$ cat src/rtl/uart_pkg.sv
// Shared definitions for the UART command arbiter: FSM encoding and default widths.
package uart_pkg;

    localparam int DEF_CMD_WIDTH  = 16;
    localparam int DEF_READ_WIDTH = 8;

    // The command MSB marks a read; this is its position at the default width.
    localparam int READ_FLAG_BIT  = DEF_CMD_WIDTH - 1;

    localparam logic [2:0] ST_IDLE    = 3'd0;
    localparam logic [2:0] ST_ISSUE   = 3'd1;
    localparam logic [2:0] ST_WAIT_WR = 3'd2;
    localparam logic [2:0] ST_WAIT_RD = 3'd3;
    localparam logic [2:0] ST_RESP    = 3'd4;

endpackage

$ cat src/rtl/rr_arbiter.sv
// Combinational round-robin priority rotation: searches upward from ptr+1 with
// wrap-around and returns a one-hot grant plus its encoded index.
module rr_arbiter #(
    parameter int N  = 4,
    parameter int IW = (N > 1) ? $clog2(N) : 1
) (
    input  logic [N-1:0]  req,
    input  logic [IW-1:0] ptr,
    output logic [N-1:0]  gnt,
    output logic [IW-1:0] idx
);

    logic          found;
    logic [IW-1:0] cand;

    always_comb begin
        gnt   = '0;
        idx   = '0;
        found = 1'b0;
        cand  = '0;
        for (int k = 1; k <= N; k++) begin
            cand = IW'((int'(ptr) + k) % N);
            if (!found && req[cand]) begin
                found     = 1'b1;
                gnt[cand] = 1'b1;
                idx       = cand;
            end
        end
    end

endmodule

$ cat src/rtl/uart_cmd_arbiter.sv
// Shares one UART command engine among NUM_REQ requesters: round-robin grant,
// issue over valid/ready, wait for completion or timeout, one-cycle response.
module uart_cmd_arbiter
    import uart_pkg::*;
#(
    parameter int NUM_REQ     = 4,
    parameter int CMD_WIDTH   = DEF_CMD_WIDTH,
    parameter int READ_WIDTH  = DEF_READ_WIDTH,
    parameter int TIMEOUT_CYC = 200000
) (
    input  logic                           clk,
    input  logic                           rst_n,
    input  logic [NUM_REQ-1:0]             req_vld,
    input  logic [NUM_REQ*CMD_WIDTH-1:0]   req_cmd,
    output logic [NUM_REQ-1:0]             req_rdy,
    output logic [NUM_REQ-1:0]             rsp_vld,
    output logic [READ_WIDTH-1:0]          rsp_data,
    output logic                           rsp_err,
    output logic [CMD_WIDTH-1:0]           uart_cmd,
    output logic                           uart_cmd_vld,
    input  logic                           uart_cmd_rdy,
    input  logic                           uart_read_rdy,
    input  logic [READ_WIDTH-1:0]          uart_read_data,
    output logic                           busy
);

    localparam int IW     = (NUM_REQ > 1) ? $clog2(NUM_REQ) : 1;
    localparam int TW     = $clog2(TIMEOUT_CYC + 1);
    localparam int RD_BIT = CMD_WIDTH - 1;
    localparam logic [TW-1:0] TMO_LAST = TW'(TIMEOUT_CYC - 1);

    logic [2:0]           state_reg;
    logic [IW-1:0]        rr_ptr_reg;
    logic [IW-1:0]        owner_reg;
    logic [IW-1:0]        gnt_idx;
    logic [NUM_REQ-1:0]   gnt;
    logic [NUM_REQ-1:0]   owner_onehot;
    logic [TW-1:0]        tmo_cnt_reg;
    logic                 seen_low_reg;
    logic                 tmo_hit;
    logic [CMD_WIDTH-1:0] cmd_arr [NUM_REQ];

    generate
        for (genvar gi = 0; gi < NUM_REQ; gi++) begin : g_req
            assign cmd_arr[gi]      = req_cmd[gi*CMD_WIDTH +: CMD_WIDTH];
            assign owner_onehot[gi] = (owner_reg == IW'(gi));
        end
    endgenerate

    rr_arbiter #(
        .N  (NUM_REQ),
        .IW (IW)
    ) u_arb (
        .req (req_vld),
        .ptr (rr_ptr_reg),
        .gnt (gnt),
        .idx (gnt_idx)
    );

    assign req_rdy = (state_reg == ST_IDLE) ? gnt : '0;
    assign busy    = (state_reg != ST_IDLE);
    assign tmo_hit = (tmo_cnt_reg == TMO_LAST);

    always_ff @(posedge clk or negedge rst_n) begin
        if (!rst_n) begin
            state_reg    <= ST_IDLE;
            rr_ptr_reg   <= IW'(NUM_REQ - 1);
            owner_reg    <= '0;
            tmo_cnt_reg  <= '0;
            seen_low_reg <= 1'b0;
            uart_cmd     <= '0;
            uart_cmd_vld <= 1'b0;
            rsp_vld      <= '0;
            rsp_data     <= '0;
            rsp_err      <= 1'b0;
        end else begin
            // Response fields are strobes: only set on the edge entering RESP.
            rsp_vld  <= '0;
            rsp_data <= '0;
            rsp_err  <= 1'b0;
            case (state_reg)
                ST_IDLE: begin
                    if (|gnt) begin
                        uart_cmd     <= cmd_arr[gnt_idx];
                        uart_cmd_vld <= 1'b1;
                        owner_reg    <= gnt_idx;
                        rr_ptr_reg   <= gnt_idx;
                        state_reg    <= ST_ISSUE;
                    end
                end
                ST_ISSUE: begin
                    if (uart_cmd_rdy) begin
                        uart_cmd_vld <= 1'b0;
                        tmo_cnt_reg  <= '0;
                        seen_low_reg <= 1'b0;
                        state_reg    <= uart_cmd[RD_BIT] ? ST_WAIT_RD : ST_WAIT_WR;
                    end
                end
                ST_WAIT_WR: begin
                    tmo_cnt_reg <= tmo_cnt_reg + TW'(1);
                    if (!uart_cmd_rdy) begin
                        seen_low_reg <= 1'b1;
                    end
                    // Ready only means "done" once it has been seen to drop.
                    if (uart_cmd_rdy && seen_low_reg) begin
                        rsp_vld   <= owner_onehot;
                        state_reg <= ST_RESP;
                    end else if (tmo_hit) begin
                        rsp_vld   <= owner_onehot;
                        rsp_err   <= 1'b1;
                        state_reg <= ST_RESP;
                    end
                end
                ST_WAIT_RD: begin
                    tmo_cnt_reg <= tmo_cnt_reg + TW'(1);
                    if (uart_read_rdy) begin
                        rsp_vld   <= owner_onehot;
                        rsp_data  <= uart_read_data;
                        state_reg <= ST_RESP;
                    end else if (tmo_hit) begin
                        rsp_vld   <= owner_onehot;
                        rsp_err   <= 1'b1;
                        state_reg <= ST_RESP;
                    end
                end
                ST_RESP: begin
                    state_reg <= ST_IDLE;
                end
                default: begin
                    state_reg <= ST_IDLE;
                end
            endcase
        end
    end

endmodule

$ cat config.mk
export PLATFORM = asap7
export DESIGN_NAME = uart_cmd_arbiter
export DESIGN_NICKNAME = d
export VERILOG_FILES = /design/src/rtl/uart_pkg.sv /design/src/rtl/rr_arbiter.sv /design/src/rtl/uart_cmd_arbiter.sv
export SDC_FILE = /design/constraint.sdc
export NUM_CORES = 1
export LEC_CHECK = 0
export ABC_AREA = 1
export BUFFER_PORTS_ARGS = -buffer_cell BUFx2_ASAP7_75t_R
export CORE_ASPECT_RATIO = 0.7
export CORE_MARGIN = 1.2
export CORE_UTILIZATION = 40
export CORNER = TC
export DETAILED_ROUTE_END_ITERATION = 6
export PLACE_DENSITY_LB_ADDON = 0.15
export SYNTH_ARGS = -nofsm -noshare
export SYNTH_HDL_FRONTEND = slang
export SYNTH_SLANG_ARGS = --single-unit
$ cat constraint.sdc
# times in ps, capacitances in fF
create_clock -name clk -period 405 [get_ports clk]
set_input_delay 40.5 -clock clk [delete_from_list [all_inputs] [get_ports clk]]
set_output_delay 40.5 -clock clk [all_outputs]
set_load 2 [all_outputs]
$ cat asap7_excerpts/config.mk
# Some lines of asap7/config.mk
# A value set with ?= is a default, which the design's own settings replace.
export DONT_USE_CELLS          = *x1p*_ASAP7* *xp*_ASAP7*
export DONT_USE_CELLS          += SDF* ICG*
export PLACE_DENSITY ?= 0.60
export MIN_ROUTING_LAYER       ?= M2
export MIN_CLK_ROUTING_LAYER   ?= M4
export MAX_ROUTING_LAYER       ?= M7
$ cat asap7_excerpts/tech.lef
# Some lines of asap7/lef/asap7_tech_1x_201209.lef
LAYER M2
  TYPE ROUTING ;
  DIRECTION HORIZONTAL ;
  WIDTH 0.018 ;
  PITCH 0.045 0.036 ;
END M2
LAYER M3
  TYPE ROUTING ;
  DIRECTION VERTICAL ;
  PITCH 0.036 ;
  WIDTH 0.018 ;
END M3
LAYER M4
  TYPE ROUTING ;
  DIRECTION HORIZONTAL ;
  PITCH 0.048 ;
  WIDTH 0.024 ;
END M4
LAYER M5
  TYPE ROUTING ;
  DIRECTION VERTICAL ;
  PITCH 0.048 ;
  WIDTH 0.024 ;
END M5
LAYER M6
  TYPE ROUTING ;
  DIRECTION HORIZONTAL ;
  PITCH 0.064 ;
  WIDTH 0.032 ;
END M6
LAYER M7
  TYPE ROUTING ;
  DIRECTION VERTICAL ;
  PITCH 0.064 ;
  WIDTH 0.032 ;
  TYPE ROUTING ;
  DIRECTION VERTICAL ;
END M7
# Some lines of asap7/lef/asap7sc7p5t_28_R_1x_220121a.lef
SITE asap7sc7p5t
  CLASS CORE ;
  SIZE 0.054 BY 0.270 ;
END asap7sc7p5t
$ cat asap7_excerpts/setRC.tcl
# Some lines of asap7/setRC.tcl
# Resistance in kohm and capacitance in fF, per um of wire. Final timing uses extracted values instead.
set_layer_rc -layer M2 -resistance 4.62311E-02 -capacitance 1.84542E-01
set_layer_rc -layer M3 -resistance 3.63251E-02 -capacitance 1.53955E-01
set_layer_rc -layer M4 -resistance 2.03083E-02 -capacitance 1.89434E-01
set_layer_rc -layer M5 -resistance 1.93005E-02 -capacitance 1.71593E-01
set_layer_rc -layer M6 -resistance 1.18619E-02 -capacitance 1.76146E-01
set_layer_rc -layer M7 -resistance 1.25311E-02 -capacitance 1.47030E-01
set_wire_rc -signal -resistance 3.23151E-02 -capacitance 1.73323E-01
set_wire_rc -clock -resistance 5.13971E-02 -capacitance 1.44549E-01
$ cat asap7_excerpts/cells.lib
/* An excerpt, not the whole library; the values are those that the flow read. Cells: for some kinds
   of gate, the type with the most instances after synthesis (run 1). Some cells of the worst setup
   path after layout (run 1) are included. Delay tables are given for some arcs of that path, cut to
   the rows and columns near its slews and loads. Where several tables fit an arc's edges, the
   slowest sets its delay; tables that set no delay on this path are left out. Further tables are
   examples, with their first few index points only. All files have the units and conditions of the
   first. Everything else is left out. */
/* asap7/lib/NLDM/asap7sc7p5t_INVBUF_RVT_TT_nldm_220122.lib.gz */
library (asap7sc7p5t_INVBUF_RVT_TT_nldm_211120) {
  delay_model : table_lookup;
  capacitive_load_unit (1,ff);
  leakage_power_unit : "1pW";
  time_unit : "1ps";
  voltage_unit : "1V";
  input_threshold_pct_fall : 50;
  input_threshold_pct_rise : 50;
  nom_temperature : 25;
  nom_voltage : 0.7;
  output_threshold_pct_fall : 50;
  output_threshold_pct_rise : 50;
  slew_lower_threshold_pct_fall : 10;
  slew_lower_threshold_pct_rise : 10;
  slew_upper_threshold_pct_fall : 90;
  slew_upper_threshold_pct_rise : 90;
  operating_conditions (PVT_0P7V_25C) {
    process : 1;
    temperature : 25;
    voltage : 0.7;
  }
  lu_table_template (delay_template_7x7_x1) {
    variable_1 : input_net_transition;
    variable_2 : total_output_net_capacitance;
  }
  cell (BUFx6f_ASAP7_75t_R) {
    area : 0.1458;
    pin (Y) {
      direction : output;
      function : "A";
      timing () {
        related_pin : "A";
        timing_sense : positive_unate;
        timing_type : combinational;
        cell_rise (delay_template_7x7_x1) {
          index_1 ("5, 10, 20, 40, 80");
          index_2 ("2.88, 5.76, 11.52");
          values ( \
            "14.6889, 17.1104, 21.3629", \
            "16.4199, 18.8364, 23.095", \
            "19.7255, 22.1322, 26.3731", \
            "24.7103, 27.1907, 31.4782", \
            "31.5073, 34.1041, 38.4662" \
          );
        }
      }
    }
    pin (A) {
      direction : input;
      capacitance : 1.20287;
      rise_capacitance : 1.20169;
      fall_capacitance : 1.20287;
    }
  }
  cell (INVx1_ASAP7_75t_R) {
    area : 0.04374;
    leakage_power () {
      value : 51.1588;
    }
    pin (Y) {
      direction : output;
      function : "!A";
    }
    pin (A) {
      direction : input;
      capacitance : 0.619928;
      rise_capacitance : 0.619928;
      fall_capacitance : 0.619647;
    }
  }
}
/* asap7/lib/NLDM/asap7sc7p5t_OA_RVT_TT_nldm_211120.lib.gz */
library (asap7sc7p5t_OA_RVT_TT_nldm_211120) {
  lu_table_template (delay_template_7x7_x1) {
    variable_1 : input_net_transition;
    variable_2 : total_output_net_capacitance;
  }
  power_lut_template (power_template_7x7_x1) {
    variable_1 : input_transition_time;
    variable_2 : total_output_net_capacitance;
  }
  cell (OAI21x1_ASAP7_75t_R) {
    area : 0.11664;
    leakage_power () {
      value : 140.085;
    }
    pin (Y) {
      direction : output;
      function : "(!A1 * !A2) + (!B)";
      timing () {
        related_pin : "B";
        timing_sense : negative_unate;
        timing_type : combinational;
        when : "(!A1 * A2)";
        cell_rise (delay_template_7x7_x1) {
          index_1 ("20, 40");
          index_2 ("0.72, 1.44, 2.88, 5.76");
          values ( \
            "10.0604, 12.2765, 15.8883, 21.7398", \
            "13.3827, 16.5399, 21.5145, 29.0774" \
          );
        }
      }
      internal_power () {
        related_pin : "B";
        when : "(!A1 * A2)";
        rise_power (power_template_7x7_x1) {
          index_1 ("5, 10");
          index_2 ("0.72, 1.44, 2.88");
          values ( \
            "0.340016, 0.343668, 0.349536", \
            "0.330112, 0.336726, 0.33913" \
          );
        }
      }
    }
    pin (A1) {
      direction : input;
      capacitance : 1.1124;
      rise_capacitance : 1.1124;
      fall_capacitance : 1.09705;
    }
    pin (A2) {
      direction : input;
      capacitance : 0.952497;
      rise_capacitance : 0.952497;
      fall_capacitance : 0.952422;
    }
    pin (B) {
      direction : input;
      capacitance : 1.25069;
      rise_capacitance : 1.24855;
      fall_capacitance : 1.25069;
    }
  }
}
/* asap7/lib/NLDM/asap7sc7p5t_SEQ_RVT_TT_nldm_220123.lib */
library (asap7sc7p5t_SEQ_RVT_TT_nldm_220123) {
  power_lut_template (passive_power_template_7x1) {
    variable_1 : input_transition_time;
  }
  cell (DFFASRHQNx1_ASAP7_75t_R) {
    area : 0.37908;
    leakage_power () {
      value : 288.555;
    }
    pin (QN) {
      direction : output;
      function : "IQN";
    }
    pin (CLK) {
      direction : input;
      capacitance : 0.462899;
      rise_capacitance : 0.462899;
      fall_capacitance : 0.461096;
      internal_power () {
        when : "(!D * !RESETN * !SETN * !QN)";
        rise_power (passive_power_template_7x1) {
          index_1 ("5, 10");
          values ( \
            "0.267014, 0.264108" \
          );
        }
      }
    }
    pin (D) {
      direction : input;
      capacitance : 0.561679;
      rise_capacitance : 0.561679;
      fall_capacitance : 0.558755;
    }
    pin (RESETN) {
      direction : input;
      capacitance : 0.73979;
      rise_capacitance : 0.73979;
      fall_capacitance : 0.737324;
    }
    pin (SETN) {
      direction : input;
      capacitance : 1.07945;
      rise_capacitance : 1.07724;
      fall_capacitance : 1.07945;
    }
    ff (IQN,IQNN) {
      clear : "!SETN";
      clocked_on : "CLK";
      next_state : "!D";
      preset : "!RESETN";
    }
  }
}
/* asap7/lib/NLDM/asap7sc7p5t_SIMPLE_RVT_TT_nldm_211120.lib.gz */
library (asap7sc7p5t_SIMPLE_RVT_TT_nldm_211120) {
  lu_table_template (delay_template_7x7_x1) {
    variable_1 : input_net_transition;
    variable_2 : total_output_net_capacitance;
  }
  cell (NAND2x2_ASAP7_75t_R) {
    area : 0.1458;
    pin (Y) {
      direction : output;
      function : "(!A) + (!B)";
      timing () {
        related_pin : "B";
        timing_sense : negative_unate;
        timing_type : combinational;
        cell_fall (delay_template_7x7_x1) {
          index_1 ("20, 40");
          index_2 ("1.44, 2.88, 5.76");
          values ( \
            "10.3667, 13.2746, 17.8812", \
            "13.0418, 17.0663, 23.338" \
          );
        }
      }
    }
    pin (A) {
      direction : input;
      capacitance : 1.92205;
      rise_capacitance : 1.92205;
      fall_capacitance : 1.84754;
    }
    pin (B) {
      direction : input;
      capacitance : 2.03952;
      rise_capacitance : 2.03814;
      fall_capacitance : 2.03952;
    }
  }
  cell (NOR2x1_ASAP7_75t_R) {
    area : 0.08748;
    leakage_power () {
      value : 82.0628;
    }
    pin (Y) {
      direction : output;
      function : "(!A * !B)";
    }
    pin (A) {
      direction : input;
      capacitance : 1.00136;
      rise_capacitance : 0.963743;
      fall_capacitance : 1.00136;
    }
    pin (B) {
      direction : input;
      capacitance : 1.01718;
      rise_capacitance : 1.01718;
      fall_capacitance : 1.01471;
    }
  }
  cell (NOR2x2_ASAP7_75t_R) {
    area : 0.1458;
    pin (Y) {
      direction : output;
      function : "(!A * !B)";
      timing () {
        related_pin : "B";
        timing_sense : negative_unate;
        timing_type : combinational;
        cell_rise (delay_template_7x7_x1) {
          index_1 ("20, 40");
          index_2 ("5.76, 11.52, 23.04");
          values ( \
            "21.7877, 33.1574, 55.6265", \
            "27.949, 39.6375, 62.1807" \
          );
        }
      }
    }
    pin (A) {
      direction : input;
      capacitance : 1.93079;
      rise_capacitance : 1.86264;
      fall_capacitance : 1.93079;
    }
    pin (B) {
      direction : input;
      capacitance : 2.05083;
      rise_capacitance : 2.05083;
      fall_capacitance : 2.04352;
    }
  }
  cell (XOR2x1_ASAP7_75t_R) {
    area : 0.17496;
    pin (Y) {
      direction : output;
      function : "(A * !B) + (!A * B)";
      timing () {
        related_pin : "A";
        timing_sense : positive_unate;
        timing_type : combinational;
        when : "!B";
        cell_fall (delay_template_7x7_x1) {
          index_1 ("20, 40");
          index_2 ("0.72, 1.44, 2.88, 5.76");
          values ( \
            "26.6104, 28.6239, 31.9587, 37.5857", \
            "31.2756, 33.2903, 36.6917, 42.2852" \
          );
        }
      }
    }
    pin (A) {
      direction : input;
      capacitance : 1.519;
      rise_capacitance : 1.519;
      fall_capacitance : 1.50278;
    }
    pin (B) {
      direction : input;
      capacitance : 1.52258;
      rise_capacitance : 1.52258;
      fall_capacitance : 1.4808;
    }
  }
}
Cells and area after synthesis (run 1), for the excerpt's cell types
instances and area
  library cell                   count  area (um^2)
  OAI21x1                        111    12.947
  INVx1                          105    4.593
  NOR2x1                         63     5.511
  DFFASRHQNx1                    56     21.228
  NAND2x2                        20     2.916
  BUFx6f                         5      0.729
  NOR2x2                         3      0.437
  XOR2x1                         1      0.175
  types not in the excerpt (23)  154    15.338
  all cells                      518    63.875

Cell delays on the worst setup path of the routed design (run 1)
Loads are pin plus wire capacitance. Wire resistance can move a delay away from a plain table lookup.

start of the path
  path kind = register to output
  clock arrival at the launching flip-flop = 62.9 ps

arcs
  library cell  pins     transitions  input wire delay (ps)  slew at the input (ps)  fanout  load (fF)  arc delay (ps)
  DFFASRHQNx1   CLK->QN  rise->fall   0.0                    35.2                    2       2.70       75.4
  BUFx6f        A->Y     fall->fall   0.1                    37.2                    7       9.89       29.9
  XOR2x1        A->Y     fall->fall   3.4                    21.7                    2       2.67       31.8
  OAI21x1       B->Y     fall->rise   0.2                    24.9                    1       2.10       15.1
  NAND2x2       B->Y     rise->fall   0.2                    28.1                    3       4.07       16.9
  NOR2x2        B->Y     fall->rise   0.2                    20.8                    7       8.07       26.2
  BUFx6f        A->Y     rise->rise   0.8                    41.8                    3       8.27       29.0
  NAND3x2       A->Y     rise->fall   0.6                    18.0                    1       1.19       10.0
  NAND3x1       C->Y     fall->rise   0.1                    14.4                    2       1.74       21.8
  AND2x2        B->Y     rise->rise   0.1                    27.8                    1       1.87       27.0
  BUFx6f        A->Y     rise->rise   0.5                    14.5                    1       2.42       17.4

at the end point
  data arrival time = 369.9 ps
  data required time = 364.5 ps
  setup slack = -5.4 ps

==> results.py, run 1 <==
metrics = {
    "synthesis": {
        "avgSynthCellArea_sq_um": 0.123,
        "syn-cell-area_sq_um": 63.9,
        "synth-async-reset-ratio_pct": 100,
        "synth_warnings": 1,
        "yosys.area.top_type": "DFFASRHQNx1",
        "synth.distinct_cells": 31,
        "yosys-top-cells-area": "DFFASRHQNx1 (33%), OAI21x1 (20%), NOR2x1 (8.6%)",
        "yosysTopAreaCellShare_pct": 33.2,
        "ys_ff_latch": 56,
        "synth_seq_area_share_pct": 33.2,
        "syn_inst": 518,
        "synthFlopType": "DFFASRHQNx1",
    },
    "worst_setup_path": {
        "timing.rr.end": "uart_cmd[14]$_DFFE_PN0P_",
        "worstSetupStartpointType": "flop",
        "cp_slowest_cell": "DFFASRHQNx1",
        "critPathKind": "flop to output pin",
        "cp_top_family": "simple AND/OR/NAND/NOR gates",
        "ff2ff_setup_slack_ps": 0.3,
        "required_ps": 365,
        "reg2regPathDepth": 14,
        "path_cells": "BUFx6f -> XOR2x1 -> OAI21x1 -> NAND2x2 -> NOR2x2 -> BUFx6f -> NAND3x2 -> NAND3x1 -> AND2x2 -> BUFx6f",
        "cp.depth": 10,
        "cp_data_arrival_time_ps": 370,
        "critPathCapture": "req_rdy[1]",
        "cp-end-kind": "output pin",
        "cpPeakStageDelay_ps": 75,
        "rr_startpoint": "rr_ptr_reg[0]$_DFFE_PN1P_",
        "worst-path-buf-inv": 3,
        "crit_start": "rr_ptr_reg[0]$_DFFE_PN1P_",
        "cp_max_fo": 7,
        "cp_common_cell": "BUFx6f",
    },
    "finish": {
        "antenna_cells": 0,
        "layout.nets": 802,
        "drive_gt1_share_pct": 31.7,
        "largest_register_ffs": 18,
        "syn_to_final_growth_pct": 27.8,
        "post-route-util_pct": 53.0,
        "final_cells": 799,
        "final_common_cell": "BUFx2",
        "postLayoutCellArea_sq_um": 81.6,
        "fillCellCount": 893,
        "final_cell_mix": "BUFx2 (119), OAI21x1 (111), INVx1 (105)",
    },
    "global_route": {
        "grt_max_degree": 33,
        "overflow": 0,
        "grt_pass1_vias": 4801,
        "grt_usage_pct": 7.49,
        "grt_pass1_wl_microns": 2230,
    },
    "place": {
        "portBuffers": 114,
        "placed_area_sq_um": 76.8,
        "place_inst": 760,
        "place.gp.congestion": 0.565,
        "dp_slack_ps": 11.2,
        "dp_hpwl_microns": 1090,
    },
    "timing": {
        "finClkSkew_ps": 5.04,
        "rsz0062_at_grt": "yes",
        "slew_headroom_pct": 53.7,
        "hold_viol_final": 0,
        "period_minus_slack_ps": 410,
        "period_share_pct": 101,
        "clock.fmax_mhz": 2440,
        "setup_viol": 4,
        "worst_pin_slew_ps": 148,
        "setup_ws_ps": -5.40,
        "report.final.slew_viol_count": 0,
    },
    "clock_network": {
        "clockBufferDepth": 2,
        "htree_levels": 2,
        "path_clk_slew_ps": 35,
        "cts_tree": "built",
        "cts_buffers": 5,
        "clock-sinks": 56,
        "clk_latency_ps": 63,
        "clockRootBuffer": "BUFx4",
    },
    "status": {
        "violations": "negative setup slack",
        "status": "finished, violations left",
    },
    "die": {
        "core_sq_um": 154,
        "die_w_microns": 17.5,
        "die_area_sq_um": 227,
        "ioPinCount": 115,
        "die_h_microns": 13.0,
        "initial_core_util_pct": 41.5,
        "rows": 38,
    },
    "detailed_routing": {
        "route.m3.wl_microns": 634,
        "ant_nets": 0,
        "wl_m2_microns": 580,
        "drc": 0,
        "wl_m4_microns": 113,
        "drt-total-wl_microns": 1400,
        "vias": 5001,
        "wire_per_inst_microns": 1.75,
        "via_per_inst": 6.26,
        "drt_iter0_drc": 107,
        "dr.pass1.iters": 2,
    },
    "flow_run": {
        "max_cap_viol_count": 0,
    },
    "min_path": {
        "min_path_type": "input pin to flop",
    },
}
-- Yosys cell counts (2+ instances only) --
| library cell | number |
|---|---|
| NAND2x2 | 20 |
| NAND3x1 | 12 |
| OAI21x1 | 111 |
| NAND2x1 | 27 |
| BUFx2 | 17 |
| AND3x1 | 34 |
| AND2x2 | 9 |
| AOI211x1 | 2 |
| DFFASRHQNx1 | 56 |
| AO21x1 | 12 |
| OR3x1 | 6 |
| INVx1 | 105 |
| AND2x4 | 3 |
| OR2x2 | 2 |
| OA21x2 | 6 |
| AOI21x1 | 10 |
| BUFx6f | 5 |
| NOR2x2 | 3 |
| NOR2x1 | 63 |
| OA211x2 | 2 |
| AND4x1 | 3 |
-- per-layer routing --
layer | global-route usage, % | share of wire [%] | vias up
M7 | 0 | 0 | -
M6 | 0 | 0 | 0
M5 | 2.67 | 5.0 | 0
M4 | 2.04 | 8.1 | 81
M3 | 13.9 | 45 | 250
M2 | 18.2 | 41 | 2693
M1 | - | - | 1977
-- how the worst min path moves through the flow --
stage	from	end	slack [ps]	cells after the start
after global routing	uart_read_data[6]	rsp_data[6]$_DFF_PN0_	2	3
final	uart_read_rdy	rsp_data[4]$_DFF_PN0_	2	2
after detailed placement	uart_read_data[4]	rsp_data[4]$_DFF_PN0_	61	2
after global placement	uart_read_data[0]	rsp_data[0]$_DFF_PN0_	61	2
after CTS	uart_read_rdy	rsp_data[1]$_DFF_PN0_	3	2
after floorplan	rst_n	rr_ptr_reg[0]$_DFFE_PN1P_	14	0
-- stage by stage --
step / TNS, ps / hold WS (ps)
6_report: -14.5 / 2.18
5_1_grt: -246 / 1.84
4_1_cts: -8.16 / 2.90
3_5_place_dp: 0 / 61.0
3_3_place_gp: 0 / 60.9
2_1_floorplan: 0 / 13.8
-- cell type report --
class                           instances  area (sq um)  area share (%)
Sequential cell                        56          21.2            26.0
Multi-Input combinational cell        331          36.3            44.4
Clock inverter                          3         0.525           0.643
Clock buffer                            5         0.510           0.625
Tie cell                               56          2.45            3.00
Tap cell                               76          2.22            2.72
Inverter                              106          4.65            5.70
Timing Repair Buffer                  166          13.8            16.9
-- repair_timing --
action / in CTS / in global routing
setup buffers: 13 / 6
setup endpoints to repair: 4 / 17
hold endpoints to repair: 16 / 0
pin swaps: 13 / 7
hold buffers: 9 / 0
gates resized for setup: 12 / 13
cloned: 1 / 4
-- cells by family after synthesis --
| kind of cell | share of synthesized area (%) |
|---|---|
| AO/OA/AOI/OAI | 25.8 |
| XOR/XNOR | 0.776 |
| buffers and inverters | 11.1 |
| flip-flops | 33.2 |
| other | 0.0685 |
| AND/OR/NAND/NOR | 29.0 |
Power of run 1 is left out: the tool's default activity adds up to more than one toggle a clock period on the data nets, which glitch-free logic cannot reach.
==> inputs of run 2 (changes only) <==
--- a/config.mk
+++ b/config.mk
@@ -9,8 +9,9 @@
 export BUFFER_PORTS_ARGS = -buffer_cell BUFx2_ASAP7_75t_R
 export CORE_ASPECT_RATIO = 0.7
 export CORE_MARGIN = 1.2
-export CORE_UTILIZATION = 40
+export CORE_UTILIZATION = 50
 export CORNER = TC
+export CTS_BUF_LIST = BUFx8_ASAP7_75t_R
 export DETAILED_ROUTE_END_ITERATION = 6
 export PLACE_DENSITY_LB_ADDON = 0.15
 export SYNTH_ARGS = -nofsm -noshare
==> results.py, run 2 (synthesis gave the netlist of run 1 again) <==
metrics = {
    "status": {
        "status": "complete, no violations",
    },
    "finish": {
        "syn_to_final_growth_pct": 24.6,
        "final_cell_mix": "OAI21x1 (111), BUFx2 (111), INVx1 (105)",
        "post-route-util_pct": 64.5,
        "layout.nets": 783,
        "fillCellCount": 688,
        "largest_register_ffs": 18,
        "antenna_cells": 0,
        "drive_gt1_share_pct": 30.0,
    },
    "timing": {
        "hold_viol_final": 0,
        "finClkSkew_ps": 3.03,
        "period_minus_slack_ps": 404,
        "period_share_pct": 99.7,
        "worst_pin_slew_ps": 161,
        "clock.fmax_mhz": 2480,
        "rsz0062_at_grt": "yes",
        "setup_viol": 0,
        "report.final.slew_viol_count": 0,
        "slew_headroom_pct": 49.7,
    },
    "min_path": {
        "min_path_type": "input pin to flop",
    },
    "worst_setup_path": {
        "cp_slowest_cell": "DFFASRHQNx1",
        "cp_max_fo": 32,
        "critPathKind": "flop to flop",
        "worst-path-buf-inv": 4,
        "required_ps": 439,
        "cp-end-kind": "flop",
        "cpPeakStageDelay_ps": 62,
        "path_cells": "BUFx6f -> BUFx12f -> AND2x4 -> OAI21x1 -> NAND2x2 -> NOR2x2 -> BUFx3 -> AOI21x1 -> BUFx6f -> OAI21x1 -> OAI21x1 -> NOR2x1 -> OAI21x1 -> NAND2x2",
        "cp_data_arrival_time_ps": 438,
        "worstSetupStartpointType": "flop",
        "cp_top_family": "buffers and inverters",
        "cp_common_cell": "OAI21x1",
    },
    "global_route": {
        "busiest_layer": "M2",
        "overflow": 0,
        "grt_pass1_vias": 4487,
        "grt_usage_pct": 8.63,
        "grt_util_m4_pct": 2.52,
        "grt_use_m3_pct": 16.1,
        "grt_max_degree": 35,
        "grt_pass1_wl_microns": 2120,
        "m2_usage_pct": 20.7,
    },
    "clock_network": {
        "path_clk_slew_ps": 20,
        "clockBufferDepth": 2,
        "clock-sinks": 56,
        "clockRootBuffer": "BUFx8",
        "clk_latency_ps": 51,
        "holdBufCountCts": 0,
        "htree_levels": 2,
        "cts_buffers": 5,
        "cts_tree": "built",
    },
    "die": {
        "die_w_microns": 15.9,
        "die_h_microns": 11.9,
        "core_sq_um": 123,
        "initial_core_util_pct": 51.7,
        "rows": 34,
        "die_area_sq_um": 189,
        "ioPinCount": 115,
    },
    "detailed_routing": {
        "vias": 4904,
        "ant_nets": 0,
        "dr.pass1.iters": 3,
        "drc": 0,
        "drt_iter0_drc": 56,
        "wire_per_inst_microns": 1.73,
        "drt-total-wl_microns": 1340,
        "via_per_inst": 6.35,
    },
    "flow_run": {
        "max_cap_viol_count": 0,
    },
    "place": {
        "dp_hpwl_microns": 1050,
        "portBuffers": 114,
        "place.gp.congestion": 0.556,
    },
}
==> run 2: cell types whose count changed in the layout (fill, tap and decap cells not counted), sizes merged <==
cell,change
AND2,-1
BUF,-18
INV,+1
CKINVDC,-1
==> run 2: final timing paths <==
check	start	end	slack, ps	cells past startpoint
hold reg to reg	tmo_cnt_reg[11]$_DFFE_PN0P_	tmo_cnt_reg[11]$_DFFE_PN0P_	61	1
setup reg to reg	rr_ptr_reg[0]$_DFFE_PN1P_	uart_cmd[11]$_DFFE_PN0P_	1	14
setup / recovery	rr_ptr_reg[0]$_DFFE_PN1P_	uart_cmd[11]$_DFFE_PN0P_	1	14
min in group asynchronous	rst_n	rsp_data[4]$_DFF_PN0_	12	1
hold / removal	uart_read_data[2]	rsp_data[2]$_DFF_PN0_	4	2
max in group asynchronous	rst_n	uart_cmd[1]$_DFFE_PN0P_	306	2
==> run 2: stage by stage <==
step,std cells,setup slack [ps],instance area [sq um],hold slack [ps],setup TNS [ps]
finish,772,1.26,79.6,3.95,0
global route,772,-6.38,79.6,2.38,-50.0
CTS,760,6.30,77.8,3.80,0
detailed placement,744,-6.24,75.7,61.1,-78.3
global placement,744,5.39,75.7,60.8,0
floorplan,573,17.6,66.3,13.8,0
==> run 2: final cells by class <==
type	count	area, sq um	area share (%)
tap	68	1.98	2.49
tie	56	2.45	3.08
inverter	106	4.68	5.88
clock buffer	5	0.875	1.10
timing repair buffer	148	12.1	15.3
sequential	56	21.2	26.7
clock inverter	3	0.233	0.293
multi-input combinational	330	36.0	45.2
==> run 2: repair_timing <==
item                       in CTS  in global routing
pin swaps                       5                 27
gates resized for setup         1                 18
setup endpoints to repair      20                 20
setup buffers                   8                 12
==> run 2: layer usage <==
metal / up-vias / routed length, microns
M1: 1940 / -
M2: 2622 / 529
M3: 270 / 602
M4: 72 / 134
M5: 0 / 68
M6: 0 / 0
M7: - / 0
Power of run 2 is left out for the same reason.
==> inputs of run 3 (changes only) <==
==> constraint.sdc (replaced) <==
# times in ps, capacitances in fF
create_clock -name clk -period 420 [get_ports clk]
set_input_delay 42 -clock clk [delete_from_list [all_inputs] [get_ports clk]]
set_output_delay 42 -clock clk [all_outputs]
set_load 2 [all_outputs]
==> results.py, run 3 (synthesis gave the netlist of run 1 again) <==
metrics = {
    "status": {
        "status": "complete, no violations",
    },
    "timing": {
        "period_share_pct": 97.1,
        "report.final.slew_viol_count": 0,
        "period_minus_slack_ps": 408,
        "setup_viol": 0,
        "hold_viol_final": 0,
        "setup_ws_ps": 12.1,
        "finClkSkew_ps": 3.15,
        "clock.fmax_mhz": 2450,
        "slew_headroom_pct": 62.3,
        "worst_pin_slew_ps": 121,
    },
    "finish": {
        "layout.nets": 776,
        "largest_register_ffs": 18,
        "syn_to_final_growth_pct": 22.6,
        "final_cell_mix": "BUFx2 (114), OAI21x1 (111), INVx1 (107)",
        "fillCellCount": 679,
        "drive_gt1_share_pct": 28.1,
        "final_common_cell": "BUFx2",
        "final_cells": 765,
        "antenna_cells": 0,
    },
    "detailed_routing": {
        "vias": 4868,
        "ant_nets": 0,
        "via_per_inst": 6.36,
        "drt-total-wl_microns": 1300,
        "drt_iter0_drc": 107,
        "drc": 0,
        "dr.pass1.iters": 2,
        "wire_per_inst_microns": 1.70,
    },
    "worst_setup_path": {
        "cp_max_fo": 33,
        "crit_start": "rr_ptr_reg[0]$_DFFE_PN1P_",
        "cp_slowest_cell": "DFFASRHQNx1",
        "rr_startpoint": "rr_ptr_reg[0]$_DFFE_PN1P_",
        "required_ps": 453,
        "critPathKind": "flop to flop",
        "path_cells": "BUFx6f -> XOR2x1 -> OAI21x1 -> NAND2x2 -> NOR2x2 -> BUFx3 -> NAND2x1 -> NAND2x1 -> NAND2x1 -> BUFx10 -> OAI21x1 -> NOR2x1 -> OAI21x1 -> NAND2x2",
        "cp-end-kind": "flop",
        "cp_data_arrival_time_ps": 441,
        "ff2ff_setup_slack_ps": 12,
        "worstSetupStartpointType": "flop",
        "cpPeakStageDelay_ps": 60,
    },
    "clock_network": {
        "clockRootBuffer": "BUFx8",
        "cts_buffers": 5,
        "cts_tree": "built",
        "clockBufferDepth": 2,
        "htree_levels": 2,
        "clock-sinks": 56,
        "path_clk_slew_ps": 20,
        "clk_latency_ps": 50,
    },
    "die": {
        "die_area_sq_um": 189,
        "ioPinCount": 115,
        "die_w_microns": 15.9,
        "die_h_microns": 11.9,
        "rows": 34,
        "core_sq_um": 123,
        "initial_core_util_pct": 51.7,
    },
    "global_route": {
        "grt_pass1_vias": 4590,
        "grt_max_degree": 57,
        "grt_usage_pct": 8.55,
        "grt_pass1_wl_microns": 2100,
        "overflow": 0,
    },
    "place": {
        "place_inst": 742,
        "dp_slack_ps": 6.03,
        "place.gp.congestion": 0.561,
        "dp_hpwl_microns": 1040,
        "portBuffers": 114,
    },
    "min_path": {
        "min-delay-start": "uart_read_data[4]",
        "min_path_type": "input pin to flop",
    },
    "flow_run": {
        "max_cap_viol_count": 0,
    },
}
[run 3: changes by cell type in the layout (fill, tap and decap cells not counted), sizes merged]
cell and delta:
BUF -7
[run 3: final timing paths]
path / depth (start not counted) / end
setup / recovery: 14 / uart_cmd[9]$_DFFE_PN0P_
hold / removal: 2 / rsp_data[4]$_DFF_PN0_
setup reg to reg: 14 / uart_cmd[9]$_DFFE_PN0P_
hold reg to reg: 1 / tmo_cnt_reg[11]$_DFFE_PN0P_
max in group asynchronous: 2 / rr_ptr_reg[0]$_DFFE_PN1P_
min in group asynchronous: 2 / rsp_data[0]$_DFF_PN0_
[run 3: metrics by stage]
step                      util (%)  area [sq um]  TNS, ps  hold WS, ps
after floorplan                  -          66.3        0         15.3
after CTS                     62.4          77.0        0         6.02
final                         63.5          78.3        0         6.77
after global routing          63.5          78.3   -0.739         4.98
after global placement        61.2          75.5        0         61.5
after detailed placement      61.2          75.5        0         61.9
[run 3: layer usage]
layer  GRT usage (%)  wire length, microns  share of wire (%)  up-vias
M1                 -                     -                  -     1926
M2              20.7                   514                 39     2602
M3              15.8                   590                 45      267
M4              2.39                   129                9.9       73
M5              3.21                    69                5.3        0
M6                 0                     0                  0        0
M7                 0                     0                  0        -
[run 3: final cells by class]
| cell class | count | area, sq um | share of cell area, % |
|---|---|---|---|
| Sequential cell | 56 | 21.2 | 27.1 |
| Timing Repair Buffer | 141 | 11.3 | 14.4 |
| Clock inverter | 3 | 0.190 | 0.242 |
| Tap cell | 68 | 1.98 | 2.53 |
| Inverter | 106 | 4.65 | 5.94 |
| Clock buffer | 5 | 0.875 | 1.12 |
| Multi-Input combinational cell | 330 | 35.6 | 45.5 |
| Tie cell | 56 | 2.45 | 3.13 |
[run 3: what timing repair did]
action,4_1_cts,5_1_grt
pin swaps,1,7
hold endpoints to repair,0,0
setup buffers,3,12
endpoints found under the setup margin,2,11
gates resized for setup,0,4
hold buffers,0,0
[run 3: critical path, delay by kind of cell (launching register included)]
family | cells | cell delay, ps
flip-flops | 1 | 60
AND/OR/NAND/NOR | 7 | 123
AO/OA/AOI/OAI | 3 | 56
buffers and inverters | 3 | 89
XOR/XNOR | 1 | 34
Power of run 3 is left out for the same reason.
